## src/rtl/fir_mac_scheduler.sv

```systemverilog
// Time-multiplexed FIR controller. One signed sample is accepted per handshake and
// stored in a circular delay line. A single shared multiply-accumulate then walks the
// TAPS coefficients, one tap per cycle, and the sum is offered on a valid/ready output.
// Coefficients live in a runtime-writable register file that is written only while idle.
module fir_mac_scheduler #(
  parameter int unsigned TAPS = 4,
  parameter int unsigned AW   = 2,
  parameter int unsigned DW   = 16,
  parameter int unsigned OW   = 32
) (
  input  logic                 clk,
  input  logic                 reset,
  input  logic                 in_valid,
  output logic                 in_ready,
  input  logic signed [DW-1:0] x_in,
  output logic signed [OW-1:0] y_out,
  output logic                 out_valid,
  input  logic                 out_ready,
  input  logic                 cfg_we,
  input  logic [AW-1:0]        cfg_addr,
  input  logic signed [DW-1:0] cfg_data,
  input  logic                 flush,
  output logic                 busy
);

  typedef enum logic [1:0] {StIdle, StMac, StOut} state_e;

  state_e                state_q, state_d;
  logic signed [DW-1:0]  hist_q [TAPS];
  logic signed [DW-1:0]  hist_d [TAPS];
  logic signed [DW-1:0]  coef_q [TAPS];
  logic signed [DW-1:0]  coef_d [TAPS];
  logic [AW-1:0]         wr_ptr_q, wr_ptr_d;
  logic [AW-1:0]         base_q, base_d;
  logic [AW-1:0]         k_q, k_d;
  logic signed [OW-1:0]  acc_q, acc_d;
  logic signed [OW-1:0]  y_q, y_d;
  logic                  out_valid_q, out_valid_d;

  logic [AW-1:0]         tap_idx;
  logic signed [2*DW-1:0] prod;
  logic signed [OW-1:0]  mac_sum;
  logic                  last_tap;
  logic                  wr_ptr_last;
  logic                  cfg_addr_ok;

  // Sample slot for the current tap: (base - k) mod TAPS, walking back in time.
  always_comb begin
    if (base_q >= k_q) begin
      tap_idx = base_q - k_q;
    end else begin
      tap_idx = AW'(32'(base_q) + TAPS - 32'(k_q));
    end
  end

  // Shared multiplier; the product is sign-extended before the wrapping accumulate.
  always_comb begin
    prod        = coef_q[k_q] * hist_q[tap_idx];
    mac_sum     = acc_q + OW'(prod);
    last_tap    = (k_q == AW'(TAPS - 1));
    wr_ptr_last = (wr_ptr_q == AW'(TAPS - 1));
    cfg_addr_ok = (32'(cfg_addr) < TAPS);
  end

  // A config write or a flush in the same cycle holds the sample off.
  always_comb begin
    in_ready  = (state_q == StIdle) & ~cfg_we & ~flush;
    busy      = (state_q != StIdle);
    y_out     = y_q;
    out_valid = out_valid_q;
  end

  // Next-state logic: flush overrides everything, cfg write overrides accept.
  always_comb begin
    state_d     = state_q;
    hist_d      = hist_q;
    coef_d      = coef_q;
    wr_ptr_d    = wr_ptr_q;
    base_d      = base_q;
    k_d         = k_q;
    acc_d       = acc_q;
    y_d         = y_q;
    out_valid_d = out_valid_q;

    if (flush) begin
      for (int i = 0; i < int'(TAPS); i++) begin
        hist_d[i] = '0;
      end
      wr_ptr_d    = '0;
      acc_d       = '0;
      k_d         = '0;
      out_valid_d = 1'b0;
      state_d     = StIdle;
    end else begin
      unique case (state_q)
        StIdle: begin
          if (cfg_we) begin
            if (cfg_addr_ok) begin
              coef_d[cfg_addr] = cfg_data;
            end
          end else if (in_valid) begin
            hist_d[wr_ptr_q] = x_in;
            acc_d            = '0;
            k_d              = '0;
            base_d           = wr_ptr_q;
            wr_ptr_d         = wr_ptr_last ? '0 : wr_ptr_q + AW'(1);
            state_d          = StMac;
          end
        end
        StMac: begin
          acc_d = mac_sum;
          k_d   = k_q + AW'(1);
          if (last_tap) begin
            y_d         = mac_sum;
            out_valid_d = 1'b1;
            k_d         = '0;
            state_d     = StOut;
          end
        end
        StOut: begin
          if (out_ready) begin
            out_valid_d = 1'b0;
            state_d     = StIdle;
          end
        end
        default: begin
          state_d = StIdle;
        end
      endcase
    end
  end

  // State registers; asynchronous reset also clears the coefficient file.
  always_ff @(posedge clk or negedge reset) begin
    if (!reset) begin
      state_q     <= StIdle;
      for (int i = 0; i < int'(TAPS); i++) begin
        hist_q[i] <= '0;
        coef_q[i] <= '0;
      end
      wr_ptr_q    <= '0;
      base_q      <= '0;
      k_q         <= '0;
      acc_q       <= '0;
      y_q         <= '0;
      out_valid_q <= 1'b0;
    end else begin
      state_q     <= state_d;
      hist_q      <= hist_d;
      coef_q      <= coef_d;
      wr_ptr_q    <= wr_ptr_d;
      base_q      <= base_d;
      k_q         <= k_d;
      acc_q       <= acc_d;
      y_q         <= y_d;
      out_valid_q <= out_valid_d;
    end
  end

endmodule
```

## config.mk

```make
export PLATFORM = ihp-sg13g2
export DESIGN_NAME = fir_mac_scheduler
export DESIGN_NICKNAME = d
export VERILOG_FILES = /design/src/rtl/fir_mac_scheduler.sv
export SDC_FILE = /design/constraint.sdc
export NUM_CORES = 1
export LEC_CHECK = 0
export BUFFER_PORTS_ARGS = -buffer_cell sg13g2_buf_1
export CORE_MARGIN = 30
export CORE_UTILIZATION = 55
export DETAILED_ROUTE_END_ITERATION = 12
export PLACE_DENSITY = 0.68
export SETUP_SLACK_MARGIN = 0.2
export SLEW_MARGIN = 20
export SYNTH_ARGS = -nofsm -noshare
export SYNTH_HDL_FRONTEND = slang
export SYNTH_SLANG_ARGS = --single-unit
export TNS_END_PERCENT = 10
```

## constraint.sdc

```tcl
create_clock -name clk -period 11 [get_ports clk]
set_clock_uncertainty 0.15 [all_clocks]
set_input_delay 2.75 -clock clk [delete_from_list [all_inputs] [get_ports clk]]
set_output_delay 2.75 -clock clk [all_outputs]
set_load 0.02 [all_outputs]
```

**Yosys cells after proc, flatten, opt, wreduce, memory -nomap -nowiden**

Index checks and enable logic that the tools add are counted.

- Order comparisons: 7
- Multiplexer cells: 41
- Multipliers: 1
- Add/subtract/negate cells: 6
- Reduce and logical (&&, ||, !) cells: 15
- Equality and inequality tests: 9
- Bitwise operators: 8

Operator list:

| cell | number |
|---|---|
| 64-bit two-way mux | 4 |
| 64-bit bitwise mux | 2 |
| 16-bit two-way mux | 6 |
| 32-bit two-way mux | 3 |
| 16-bit binary-select mux with 2-bit select | 2 |
| 16-bit demux with 2-bit select | 2 |
| 32-bit case mux with 2 select lines | 1 |
| 32-bit adder | 1 |
| 16-bit by 16-bit multiplier with 32-bit output | 1 |
| 2-bit two-way mux | 15 |
| 3-bit AND reduction | 5 |
| 3-bit greater-or-equal comparator, second input constant | 4 |
| 3-bit != test, second input constant | 4 |
| 2-bit NOT with 3-bit output | 4 |
| 4-bit AND reduction | 2 |
| 2-bit by 1-bit adder with 2-bit output, second input constant | 3 |
| 2-bit equality test, second input constant | 3 |
| 3-bit by 1-bit < comparator with 1-bit output, second input constant | 2 |
| 2-bit case mux with 3 select lines | 1 |
| 2-bit nonzero test | 3 |
| 3-bit nonzero test | 2 |
| 2-bit case mux with 2 select lines | 1 |
| 2-bit subtractor | 2 |
| 1-bit two-way mux | 3 |
| other kinds (8) | 11 |

- Logic and storage cells: 102
- Output and inout port bits: 35
- Input port bits: 40
- Flip-flop bits (word level): 201

**Longest topological paths before layout**

Gate-level depths: netlist of the first run.

- Word-level depth: 11
- Gate-level depth with buffers: 43
- Gate-level depth less buffers: 30

**Least setup slack after synthesis of the first run**

No wires, ideal clock.

- Kind: input -> output
- Start: in flush
- End: out in_ready
- Path buffers: 2
- Path slack: 4.853 ns
- Stages on the path: 3
- Data required time: 8.100 ns
- Data arrival time: 3.247 ns
- Path through: buf_1 -> buf_1 -> nor3_1

- Word-level cells in the longest chain between the ends: 2

RTL lines:

| item | RTL line | RTL |
|---|---|---|
| start, declared | 22 | `input logic flush,` |
| 1-bit NOT (no line) | -- |  |
| 1-bit bitwise AND | 67 | `in_ready = (state_q == StIdle) & ~cfg_we & ~flush;` |
| end, declared | 14 | `output logic in_ready,` |

Every way passes these cells.

**Worst setup path in the final report of the first run**

- Start: reg k_q[1]
- End: reg acc_q[31]

- Word-level cells in the longest chain between the ends: 10
- Elaborated cells on any way between the ends: 16
- Those cells by class: 3 x add/sub; 1 x mul; 1 x order compare; 9 x mux; 2 x bitwise

RTL lines:

| item | RTL line | RTL |
|---|---|---|
| start, declared | 35 | `logic [AW-1:0] k_q, k_d;` |
| start signal, assigned | 153 | `k_q <= k_d;` |
| 2-bit subtractor, or another cell as far along | 52 | `tap_idx = AW'(32'(base_q) + TAPS - 32'(k_q));` |
| 2-bit two-way mux | 49 | `if (base_q >= k_q) begin` |
| 2-bit NOT with 3-bit output (not written as such) | 58 | `prod = coef_q[k_q] * hist_q[tap_idx];` |
| 16-bit binary-select mux with 2-bit select | 58 |  |
| 16-bit two-way mux (not written as such) (2 in series) | 58 |  |
| 16-bit by 16-bit multiplier with 32-bit output * | 58 |  |
| 32-bit adder * | 59 | `mac_sum = acc_q + OW'(prod);` |
| 32-bit case mux with 2 select lines * | 95 | `unique case (state_q)` |
| 32-bit two-way mux * | 85 | `if (flush) begin` |
| end signal, assigned | 144 | `acc_q <= '0;` |
| end signal, assigned | 154 | `acc_q <= acc_d;` |
| end, declared | 36 | `logic signed [OW-1:0] acc_q, acc_d;` |

Mark *: on every way between the ends. The rest lies on a longest branch, timed or not. The select of a mux whose other input is x is not followed.
A chain may end at the register's enable or synchronous reset.

==> out/results.ini, run 1 <==
[worst_hold_path]
hold_class=flop to flop
min_from=y_out[21]

[worst_setup_path]
worstPathArrival_ns=7.14
path_class=flop to flop
cp.required_ns=10.99
slowest_delay_ns=0.75
crit_fanout=8
cp-startpoint=k_q[1]
crit_top_cell=a221oi_1
critPathCaptureType=flop
cp_slowest_cell=nand4_1
regToRegStartpoint=k_q[1]
start_kind=flop

[logic_synthesis]
netlist.top_cell.by_area=dfrbpq_1
syn_inst=3788
yosys.area_share.simple_pct=26.3
syn-cell-area_um2=46700
muxShareOfSynthArea_pct=6.24
synth_compound_area_share_pct=17.1
ys_seq_area_share_pct=21.1
yosys.area_share.xor_xnor_pct=19.7
synth_warnings=1
yosys-top-cells-area=dfrbpq_1 (21%), xnor2_1 (15%), nand2_1 (8.8%)
ys.flop_type=dfrbpq_1
syn_area_per_cell_um2=12.3
yosysTopAreaCellShare_pct=21.1
synth_nets=3828
ys_ff_latch=201
yosysUniqueCellTypes=39
synth_comb_area_leader=simple AND/OR/NAND/NOR gates

[global_route]
grt_pass1_vias=24300
grt_usage_pct=11.1
grt_max_degree=9
overflow=0
antenna_found_initial=0
grt_pass1_wl_um=164000

[floorplan]
start_util_pct=55.2
rows=77
taps=0
core_um2=84700
die-area_um2=124000
ios=75
die_height_um=352
dieWidth_um=352

[placed_design]
gp_congestion=0.537
dp_cells=3717
dp_hpwl_um=89400
post-place-ws_ns=3.98
io_buffers=74

[cells_and_area]
final_core_util_pct=55.3
area_delta_synth_final_pct=0.237
num_antenna_cells=0
finalNonFillerCells=3752
final_common_cell=nand2_1
final_nets=3790
drive_gt1_share_pct=2.21
final_cell_mix=nand2_1 (568), xnor2_1 (499), o21ai_1 (356), buf_1 (341), nor2_1 (328)

[pwr]
seq_power_share_pct=20.6
power_mw=5.67
clockPowerShare_pct=11.9
power_density_nw_per_um2=121
ir_worst_vdd_uv=4970
p_leak_nw=2560
switching_share_pct=45.8
power.switching_mw=2.60
p_int_mw=3.07
p_comb_share_pct=67.5

[clock_network]
path_clk_slew_ns=0.03
cts_buffer_depth=3
numCtsBuffers=31
clock_latency_ns=0.27
cts.sinks=201
cts.repair.resized=0
root_buffer=buf_16
cts_setup_buffers=0
hold_buffers=0
cts_htree_levels=2
cts_tree=done

[timing]
fin_ws_ns=3.85
finalSetupViolations=0
fmax_ghz=0.140
fin_crit_sh_pct=65.0
report.final.slew_viol_count=0
drv_fanout=0
fin_crit_ns=7.15
rsz0062_at_grt=false
relSlewSlack_pct=53.2
tightest_slew_ns=1.17
hold_viol_final=0
tns_ns=0

[routing]
dr_wl_metal4_um=7480
routedWlPerCell_um=28.7
viasPerCell=6.80
drcViolationCount=0
wl_metal3_um=48700
drt_iter0_markers=1588
routed_wl_um=108000
firstDrtPassIters=5
wl_metal2_um=50500
antenna_left=0
dr_total_vias=25500

[outcome]
status=completed

[job]
cap_violations=0

-- power groups by stage --
stage          registers, mW  logic, mW  clock network [mW]
2_1_floorplan           1.14       3.18                   0
3_3_place_gp            1.17       3.63                   0
3_5_place_dp            1.17       3.77                   0
4_1_cts                 1.17       3.78               0.679
5_1_grt                 1.18       4.18               0.706
6_report                1.17       3.83               0.676
-- synthesized netlist by cell type (2+ instances only) --
cell      instances
buf_1           257
and3_1            8
buf_8            23
nor2_1          328
nand2_1         568
and4_1            3
nor4_1           14
nand4_1          30
nand3b_1          7
a221oi_1         46
a21o_1           71
nor4_2            9
xnor2_1         499
a21oi_1         291
a22oi_1          43
buf_2            87
dfrbpq_1        201
buf_4            43
mux4_1           18
or3_1            10
nor2b_1          51
and2_1           54
nand2b_1         90
or2_1            33
nor3_2           15
inv_1           103
a21oi_2           5
nand2_2           4
buf_16            2
inv_2             2
nand3_1         145
nor2_2           12
xor2_1          136
or4_1             6
nor3_1           93
mux2_1          123
o21ai_1         356
-- layer usage --
layer / vias to the layer above / global-route usage (%) / share of wire [%]
Metal1: 12600 / - / -
Metal2: 11700 / 25.9 / 47
Metal3: 1143 / 18.2 / 45
Metal4: 56 / 0.566 / 7.0
Metal5: - / 0.269 / 0.82
-- flip-flops by register name (all words and copies together), names as in the netlist --
signal     count
out_valid      1
coef_q        64
base_q         2
wr_ptr_q       2
state_q        2
hist_q        64
k_q            2
y_out         32
acc_q         32
-- cell families after synthesis --
| logic type | after synthesis |
|---|---|
| buf+inv | 517 |
| xor+xnor | 635 |
| mux | 141 |
| compound gates | 813 |
| flops | 201 |
| simple gates | 1481 |
-- worst max-delay path: cells and delay by family (launching register included) --
family,cells,cell delay [ns]
AOI/OAI and AO/OA,14,2.95
xor gates and xnor gates,2,0.43
buffers and inverters,2,0.31
DFF,1,0.28
and+or+nand+nor,13,2.88
-- area by class of cell --
type | count | area [um2]
clock buffer | 34 | 1540
clock inverter | 1 | 5.44
fill | 4924 | 37800
inverter | 105 | 575
multi-input combinational | 3070 | 32400
sequential | 201 | 9850
timing repair buffer | 341 | 2470
-- per-stage QoR --
stage / hold WS, ns / instance area, um2
floorplan: 0.122 / 46700
global placement: 0.120 / 45300
detailed placement: 0.125 / 45300
CTS: 0.132 / 46900
global route: 0.142 / 46900
finish: 0.127 / 46900
-- path summary, 6_finish.rpt --
kind | endpoint | slack, ns | cells after the start
min | y_out[21] | 0.13 | 2
max reg2reg | acc_q[31] | 3.85 | 31
min reg2reg | y_out[21] | 0.13 | 2
min in group asynchronous | acc_q[5] | 2.77 | 1
max | acc_q[31] | 3.85 | 31
max in group asynchronous | hist_q[28] | 6.63 | 6
No activity file was read; power rests on OpenSTA's default activity.
==> inputs of run 2 (changes only) <==
==> constraint.sdc (replaced) <==
create_clock -name clk -period 6.7 [get_ports clk]
set_clock_uncertainty 0.15 [all_clocks]
set_input_delay 1.675 -clock clk [delete_from_list [all_inputs] [get_ports clk]]
set_output_delay 1.675 -clock clk [all_outputs]
set_load 0.02 [all_outputs]
==> run 2 against run 1 <==
- sequential power rose by 63%
- first-iteration DRC count rose by 20%
- final cell count rose by 2.3%
- non-clock buffer count rose by 87
- core utilization rose by 1.0 points
- clock-buffer cell count did not move
- fmax rose by 17%
- routed wire length rose by 0.35%
- critical path type unchanged
==> out/results.ini, run 2 (same netlist as run 1, synthesis figures left out) <==
[floorplan]
dieWidth_um=352  ; unchanged
core_um2=84700  ; unchanged
taps=0  ; unchanged
start_util_pct=55.2  ; unchanged
die_height_um=352  ; unchanged
ios=75  ; unchanged
rows=77  ; unchanged
die-area_um2=124000  ; unchanged

[cells_and_area]
multi_input_area_um2=32500  ; was 32400 um2
finalNonFillerCells=3839  ; was 3752
num_antenna_cells=0  ; unchanged
fillCellCount=4855  ; was 4924
final_common_cell=nand2_1  ; unchanged
drive_gt1_share_pct=3.72  ; was 2.21%
final_nets=3877  ; was 3790
area_delta_synth_final_pct=2.13  ; was 0.237%
top_regs=coef_q (64), hist_q (64)  ; unchanged
area.sequential_um2=9850  ; unchanged
final_core_util_pct=56.4  ; was 55.3%
final_cell_mix=nand2_1 (567), xnor2_1 (499), buf_1 (387), o21ai_1 (356), nor2_1 (324)  ; was nand2_1 (568), xnor2_1 (499), o21ai_1 (356), buf_1 (341), nor2_1 (328)

[global_route]
use_metal2_pct=25.8  ; was 25.9%
globalRoutemetal3Util_pct=18.0  ; was 18.2%
grt_util_metal4_pct=0.752  ; was 0.566%
grt_usage_pct=11.0  ; was 11.1%
grt_pass1_vias=24200  ; was 24.3k
grt_max_degree=9  ; unchanged
antenna_found_initial=0  ; unchanged
overflow=0  ; unchanged
busiest_layer=Metal2  ; unchanged
grt_pass1_wl_um=163000  ; was 164000 um

[routing]
dr_total_vias=25900  ; was 25.5k
firstDrtPassIters=5  ; unchanged
routedWlPerCell_um=28.1  ; was 28.7 um
routed_wl_um=108000  ; about the same
antenna_left=0  ; unchanged
viasPerCell=6.74  ; was 6.80
drt_iter0_markers=1910  ; was 1588
drcViolationCount=0  ; unchanged

[worst_setup_path]
worstPathArrival_ns=6.09  ; was 7.14 ns
start_kind=flop  ; unchanged
cp_slowest_cell=xor2_1  ; was nand4_1
path_class=flop to flop  ; unchanged
cp.required_ns=6.67  ; was 10.99 ns
critPathCaptureType=flop  ; unchanged
slowest_delay_ns=0.26  ; was 0.75 ns
crit_fanout=8  ; unchanged

[timing]
rsz0062_at_grt=false  ; unchanged
fin_crit_sh_pct=91.4  ; was 65.0%
fmax_ghz=0.163  ; was 0.140 GHz
fin_ws_ns=0.579  ; was 3.85 ns
finalSetupViolations=0  ; unchanged
fin_crit_ns=6.12  ; was 7.15 ns
hold_viol_final=0  ; unchanged
report.final.slew_viol_count=0  ; unchanged
tns_ns=0  ; unchanged
tightest_slew_ns=0.518  ; was 1.17 ns
relSlewSlack_pct=79.3  ; was 53.2%
drv_fanout=0  ; unchanged

[clock_network]
numCtsBuffers=31  ; unchanged
cts_tree=done  ; unchanged
cts_htree_levels=2  ; unchanged
root_buffer=buf_16  ; unchanged
path_clk_slew_ns=0.03  ; about the same
cts_buffer_depth=3  ; unchanged
cts.sinks=201  ; unchanged
clock_latency_ns=0.27  ; about the same

[placed_design]
io_buffers=74  ; unchanged
gp_congestion=0.559  ; was 0.537
dp_cells=3745  ; was 3717
dp_hpwl_um=89400  ; about the same
post-place-ws_ns=0.284  ; was 3.98 ns

[pwr]
power_mw=9.44  ; was 5.67 mW
power_density_nw_per_um2=198  ; was 121 nW/um2
ir_worst_vdd_uv=8910  ; was 4970 uV
p_leak_nw=2520  ; was 2560 nW

[job]
cap_violations=0  ; unchanged

[worst_hold_path]
hold_class=flop to flop  ; unchanged

[outcome]
status=completed  ; unchanged

-- run 2: worst paths after layout --
path / start / end / slack (ns) / cells past startpoint
max: k_q[1] / y_out[31] / 0.58 / 34
min: y_out[24] / y_out[24] / 0.13 / 2
max reg2reg: k_q[1] / y_out[31] / 0.58 / 34
min reg2reg: y_out[24] / y_out[24] / 0.13 / 2
max in group asynchronous: reset / acc_q[19] / 3.66 / 6
min in group asynchronous: reset / coef_q[55] / 1.68 / 2
-- run 2: worst max-delay path, delay by kind of cell, from the launching register on --
family,cells,cell delay (ns)
AO/OA/AOI/OAI,17,2.60
multiplexers,2,0.38
flip-flops,1,0.23
buffers and inverters,4,0.59
XOR/XNOR,3,0.52
AND/OR/NAND/NOR,8,1.50
-- run 2: final cells by class --
class                   instances  area share [%]
clock buffers                  34            3.23
inverters                     105            1.20
flip-flops and latches        201            20.6
clock inverters                 1          0.0114
multi-input cells            3070            68.1
repair buffers                428            6.81
-- run 2: what timing repair did --
| item | in CTS | in global routing |
|---|---|---|
| setup buffers | 0 | 59 |
| resized for setup | 0 | 26 |
| hold endpoints to repair | 0 | 0 |
| endpoints found under the setup margin | 0 | 8 |
| hold buffers | 0 | 0 |
-- run 2: power breakdown --
part	switching, mW	total (mW)	internal [mW]
sequential	0.0824	1.91	1.82
combinational	3.83	6.42	2.58
clock	0.373	1.11	0.738
total	4.29	9.44	5.15
-- run 2: layer usage --
metal	wire [um]	vias up
Metal2	50200	11800
Metal5	924	-
Metal3	48200	1250
Metal1	-	12800
Metal4	8630	61
-- run 2: metrics by stage --
stage	hold WS (ns)	cell area, um2
6_report	0.125	47700
5_1_grt	0.141	47700
4_1_cts	0.131	47100
3_5_place_dp	0.124	45600
3_3_place_gp	0.120	45600
2_1_floorplan	0.122	46700
==> inputs of run 3 (changes only) <==
--- a/config.mk
+++ b/config.mk
@@ -5,12 +5,13 @@
 export SDC_FILE = /design/constraint.sdc
 export NUM_CORES = 1
 export LEC_CHECK = 0
+export ABC_AREA = 1
 export BUFFER_PORTS_ARGS = -buffer_cell sg13g2_buf_1
 export CORE_MARGIN = 30
 export CORE_UTILIZATION = 55
 export DETAILED_ROUTE_END_ITERATION = 12
 export PLACE_DENSITY = 0.68
-export SETUP_SLACK_MARGIN = 0.2
+export SETUP_SLACK_MARGIN = 0.3
 export SLEW_MARGIN = 20
 export SYNTH_ARGS = -nofsm -noshare
 export SYNTH_HDL_FRONTEND = slang
==> run 3 against run 2 <==
- sequential cell count stayed put
- routed wire length shrank 33%
- clock-buffer cell count stayed put
- area after synthesis shrank 19%
- die area decreased by 16%
- first-iteration DRC count decreased by 62%
- worst hold slack better by 0.0081 ns
- via count shrank 27%
- critical path depth rose by 8
- largest cell class unchanged
- critical path type unchanged
- register-to-register slack better by 0.74 ns
- setup slack better by 0.74 ns
==> out/results.ini, run 3 <==
[cells_and_area]
final_area_um2=39400  ; was 47700 um2
final_nets=3242  ; was 3877
drive_gt1_share_pct=3.53  ; was 3.72%
multi_input_area_um2=25100  ; was 32500 um2
top_regs=coef_q (64), hist_q (64)  ; unchanged
num_antenna_cells=0  ; unchanged
area_delta_synth_final_pct=4.36  ; was 2.13%
area.sequential_um2=9850  ; unchanged
fillCellCount=3925  ; was 4855
finalNonFillerCells=3204  ; was 3839
final_cell_mix=nand2_1 (595), xor2_1 (355), xnor2_1 (284), o21ai_1 (273), nor2_1 (248)  ; was nand2_1 (567), xnor2_1 (499), buf_1 (387), o21ai_1 (356), nor2_1 (324)
final_common_cell=nand2_1  ; unchanged

[logic_synthesis]
syn_inst=3067  ; was 3788
syn_area_per_cell_um2=12.3  ; about the same
synth_warnings=1  ; unchanged
ys_ff_latch=201  ; unchanged
synth.most_common_cell=nand2_1  ; unchanged
syn-cell-area_um2=37800  ; was 46700 um2
yosysTopAreaCellShare_pct=26.1  ; was 21.1%
synth_nets=3107  ; was 3828
synth_common_cells=nand2_1 (595), xor2_1 (355), xnor2_1 (284)  ; was nand2_1 (568), xnor2_1 (499), o21ai_1 (356)
ys.flop_type=dfrbpq_1  ; unchanged
netlist.top_cell.by_area=dfrbpq_1  ; unchanged
yosys-top-cells-area=dfrbpq_1 (26%), xor2_1 (14%), nand2_1 (11%)  ; was dfrbpq_1 (21%), xnor2_1 (15%), nand2_1 (8.8%)
ys_seq_area_share_pct=26.1  ; was 21.1%
yosysUniqueCellTypes=33  ; was 39

[global_route]
grt_pass1_vias=19000  ; was 24.2k
grt_max_degree=9  ; unchanged
grt_usage_pct=9.06  ; was 11.0%
overflow=0  ; unchanged
antenna_found_initial=0  ; unchanged
grt_pass1_wl_um=115000  ; was 163000 um

[timing]
tightest_slew_ns=0.708  ; was 0.518 ns
fin_ws_ns=1.32  ; was 0.579 ns
hold_viol_final=0  ; unchanged
fin_crit_sh_pct=80.3  ; was 91.4%
finalSetupViolations=0  ; unchanged
fin_crit_ns=5.38  ; was 6.12 ns
fmax_ghz=0.186  ; was 0.163 GHz
report.final.slew_viol_count=0  ; unchanged
tns_ns=0  ; unchanged
drv_fanout=0  ; unchanged
rsz0062_at_grt=false  ; unchanged
relSlewSlack_pct=71.8  ; was 79.3%

[worst_setup_path]
crit_fanout=8  ; unchanged
rr_worst_depth=42  ; was 34
worstPathArrival_ns=5.43  ; was 6.09 ns
critPathCaptureType=flop  ; unchanged
r2r_end=y_out[31]  ; unchanged
cp_slowest_cell=xor2_1  ; unchanged
crit_top_cell=nand2_2
reg2reg_slack_ns=1.32  ; was 0.58 ns
start_kind=flop  ; unchanged
regToRegStartpoint=k_q[1]  ; unchanged
cp.required_ns=6.76  ; was 6.67 ns
slowest_delay_ns=0.39  ; was 0.26 ns
path_class=flop to flop  ; unchanged

[worst_hold_path]
min_from=y_out[17]  ; was y_out[24]
whs_endpoint=y_out[17]  ; was y_out[24]
hold_class=flop to flop  ; unchanged
hold_depth=2  ; unchanged

[clock_network]
cts_htree_levels=2  ; unchanged
cts_buffer_depth=3  ; unchanged
cts.sinks=201  ; unchanged
cts_setup_buffers=0  ; unchanged
path_clk_slew_ns=0.03  ; about the same
hold_buffers=0  ; unchanged
cts_tree=done  ; unchanged
numCtsBuffers=31  ; unchanged
cts.repair.resized=0  ; unchanged
clock_latency_ns=0.31  ; was 0.27 ns
root_buffer=buf_8  ; was buf_16

[floorplan]
core_um2=68200  ; was 84700 um2
die-area_um2=104000  ; was 124000 um2
rows=69  ; was 77
taps=0  ; unchanged
ios=75  ; unchanged
dieWidth_um=322  ; was 352 um
start_util_pct=55.3  ; was 55.2%
die_height_um=322  ; was 352 um

[routing]
dr_total_vias=18900  ; was 25.9k
routed_wl_um=72200  ; was 108000 um
firstDrtPassIters=5  ; unchanged
drcViolationCount=0  ; unchanged
viasPerCell=5.91  ; was 6.74
antenna_left=0  ; unchanged
drt_iter0_markers=725  ; was 1910
routedWlPerCell_um=22.5  ; was 28.1 um

[outcome]
status=completed  ; unchanged

[placed_design]
io_buffers=74  ; unchanged
gp_congestion=0.497  ; was 0.559
dp_hpwl_um=61600  ; was 89400 um
post-place-ws_ns=1.36  ; was 0.284 ns
dp_cells=3169  ; was 3745
place_area_um2=38000  ; was 45600 um2

[job]
cap_violations=0  ; unchanged

-- run 3: cell types whose count changed in the layout (fill, tap and decap cells not counted), moves of 90 or more --
cell	change
inv_1	+115
xor2_1	+219
nor3_1	-90
mux2_1	-123
buf_1	-144
xnor2_1	-215
a21oi_1	-94
-- run 3: worst max-delay path: cells and delay by family, from the launching register on --
family / cells / cell delay (ns)
xor+xnor: 8 / 1.65
simple gates: 21 / 1.57
buf+inv: 10 / 1.24
compound gates: 3 / 0.42
flops: 1 / 0.23
-- run 3: kinds of logic (layout without fill, tap and decap cells) --
logic type | after synthesis | in the layout | share of synthesized area, %
AO/OA/AOI/OAI | 575 | 575 | 14.7
XOR/XNOR | 639 | 639 | 24.6
buffers and inverters | 374 | 511 | 7.58
flip-flops | 201 | 201 | 26.1
AND/OR/NAND/NOR | 1278 | 1278 | 27.0
-- run 3: per-stage QoR --
step           utilization, %  hold WS [ns]
2_1_floorplan               -         0.116
3_3_place_gp             55.6         0.126
3_5_place_dp             55.6         0.130
4_1_cts                  57.8         0.138
5_1_grt                  57.8         0.146
6_report                 57.8         0.133
-- run 3: how the worst max path moves through the flow --
stage	from	end	slack, ns
after floorplan	k_q[1]	y_out[31]	2.44
after global placement	k_q[0]	acc_q[31]	1.52
after detailed placement	k_q[1]	y_out[31]	1.36
after CTS	k_q[1]	y_out[31]	1.36
after global routing	k_q[1]	acc_q[31]	0.71
final	k_q[1]	y_out[31]	1.32
-- run 3: layout make-up --
cell class	instances	share of cell area (%)
clock buffer	34	3.64
multi-input combinational	2492	63.6
clock inverter	1	0.0138
sequential	201	25.0
inverter	233	3.31
timing repair buffer	243	4.48
-- run 3: routing by layer --
metal	routed length, um	vias up	track usage [%]	share of wire (%)
Metal5	53	-	0	0.073
Metal1	-	10100	-	-
Metal4	1790	6	0.0370	2.5
Metal3	34100	336	15.8	47
Metal2	36300	8549	20.8	50
Power of run 3 is left out: the tool's default activity adds up to more than one toggle a clock period on the data nets, which glitch-free logic cannot reach.
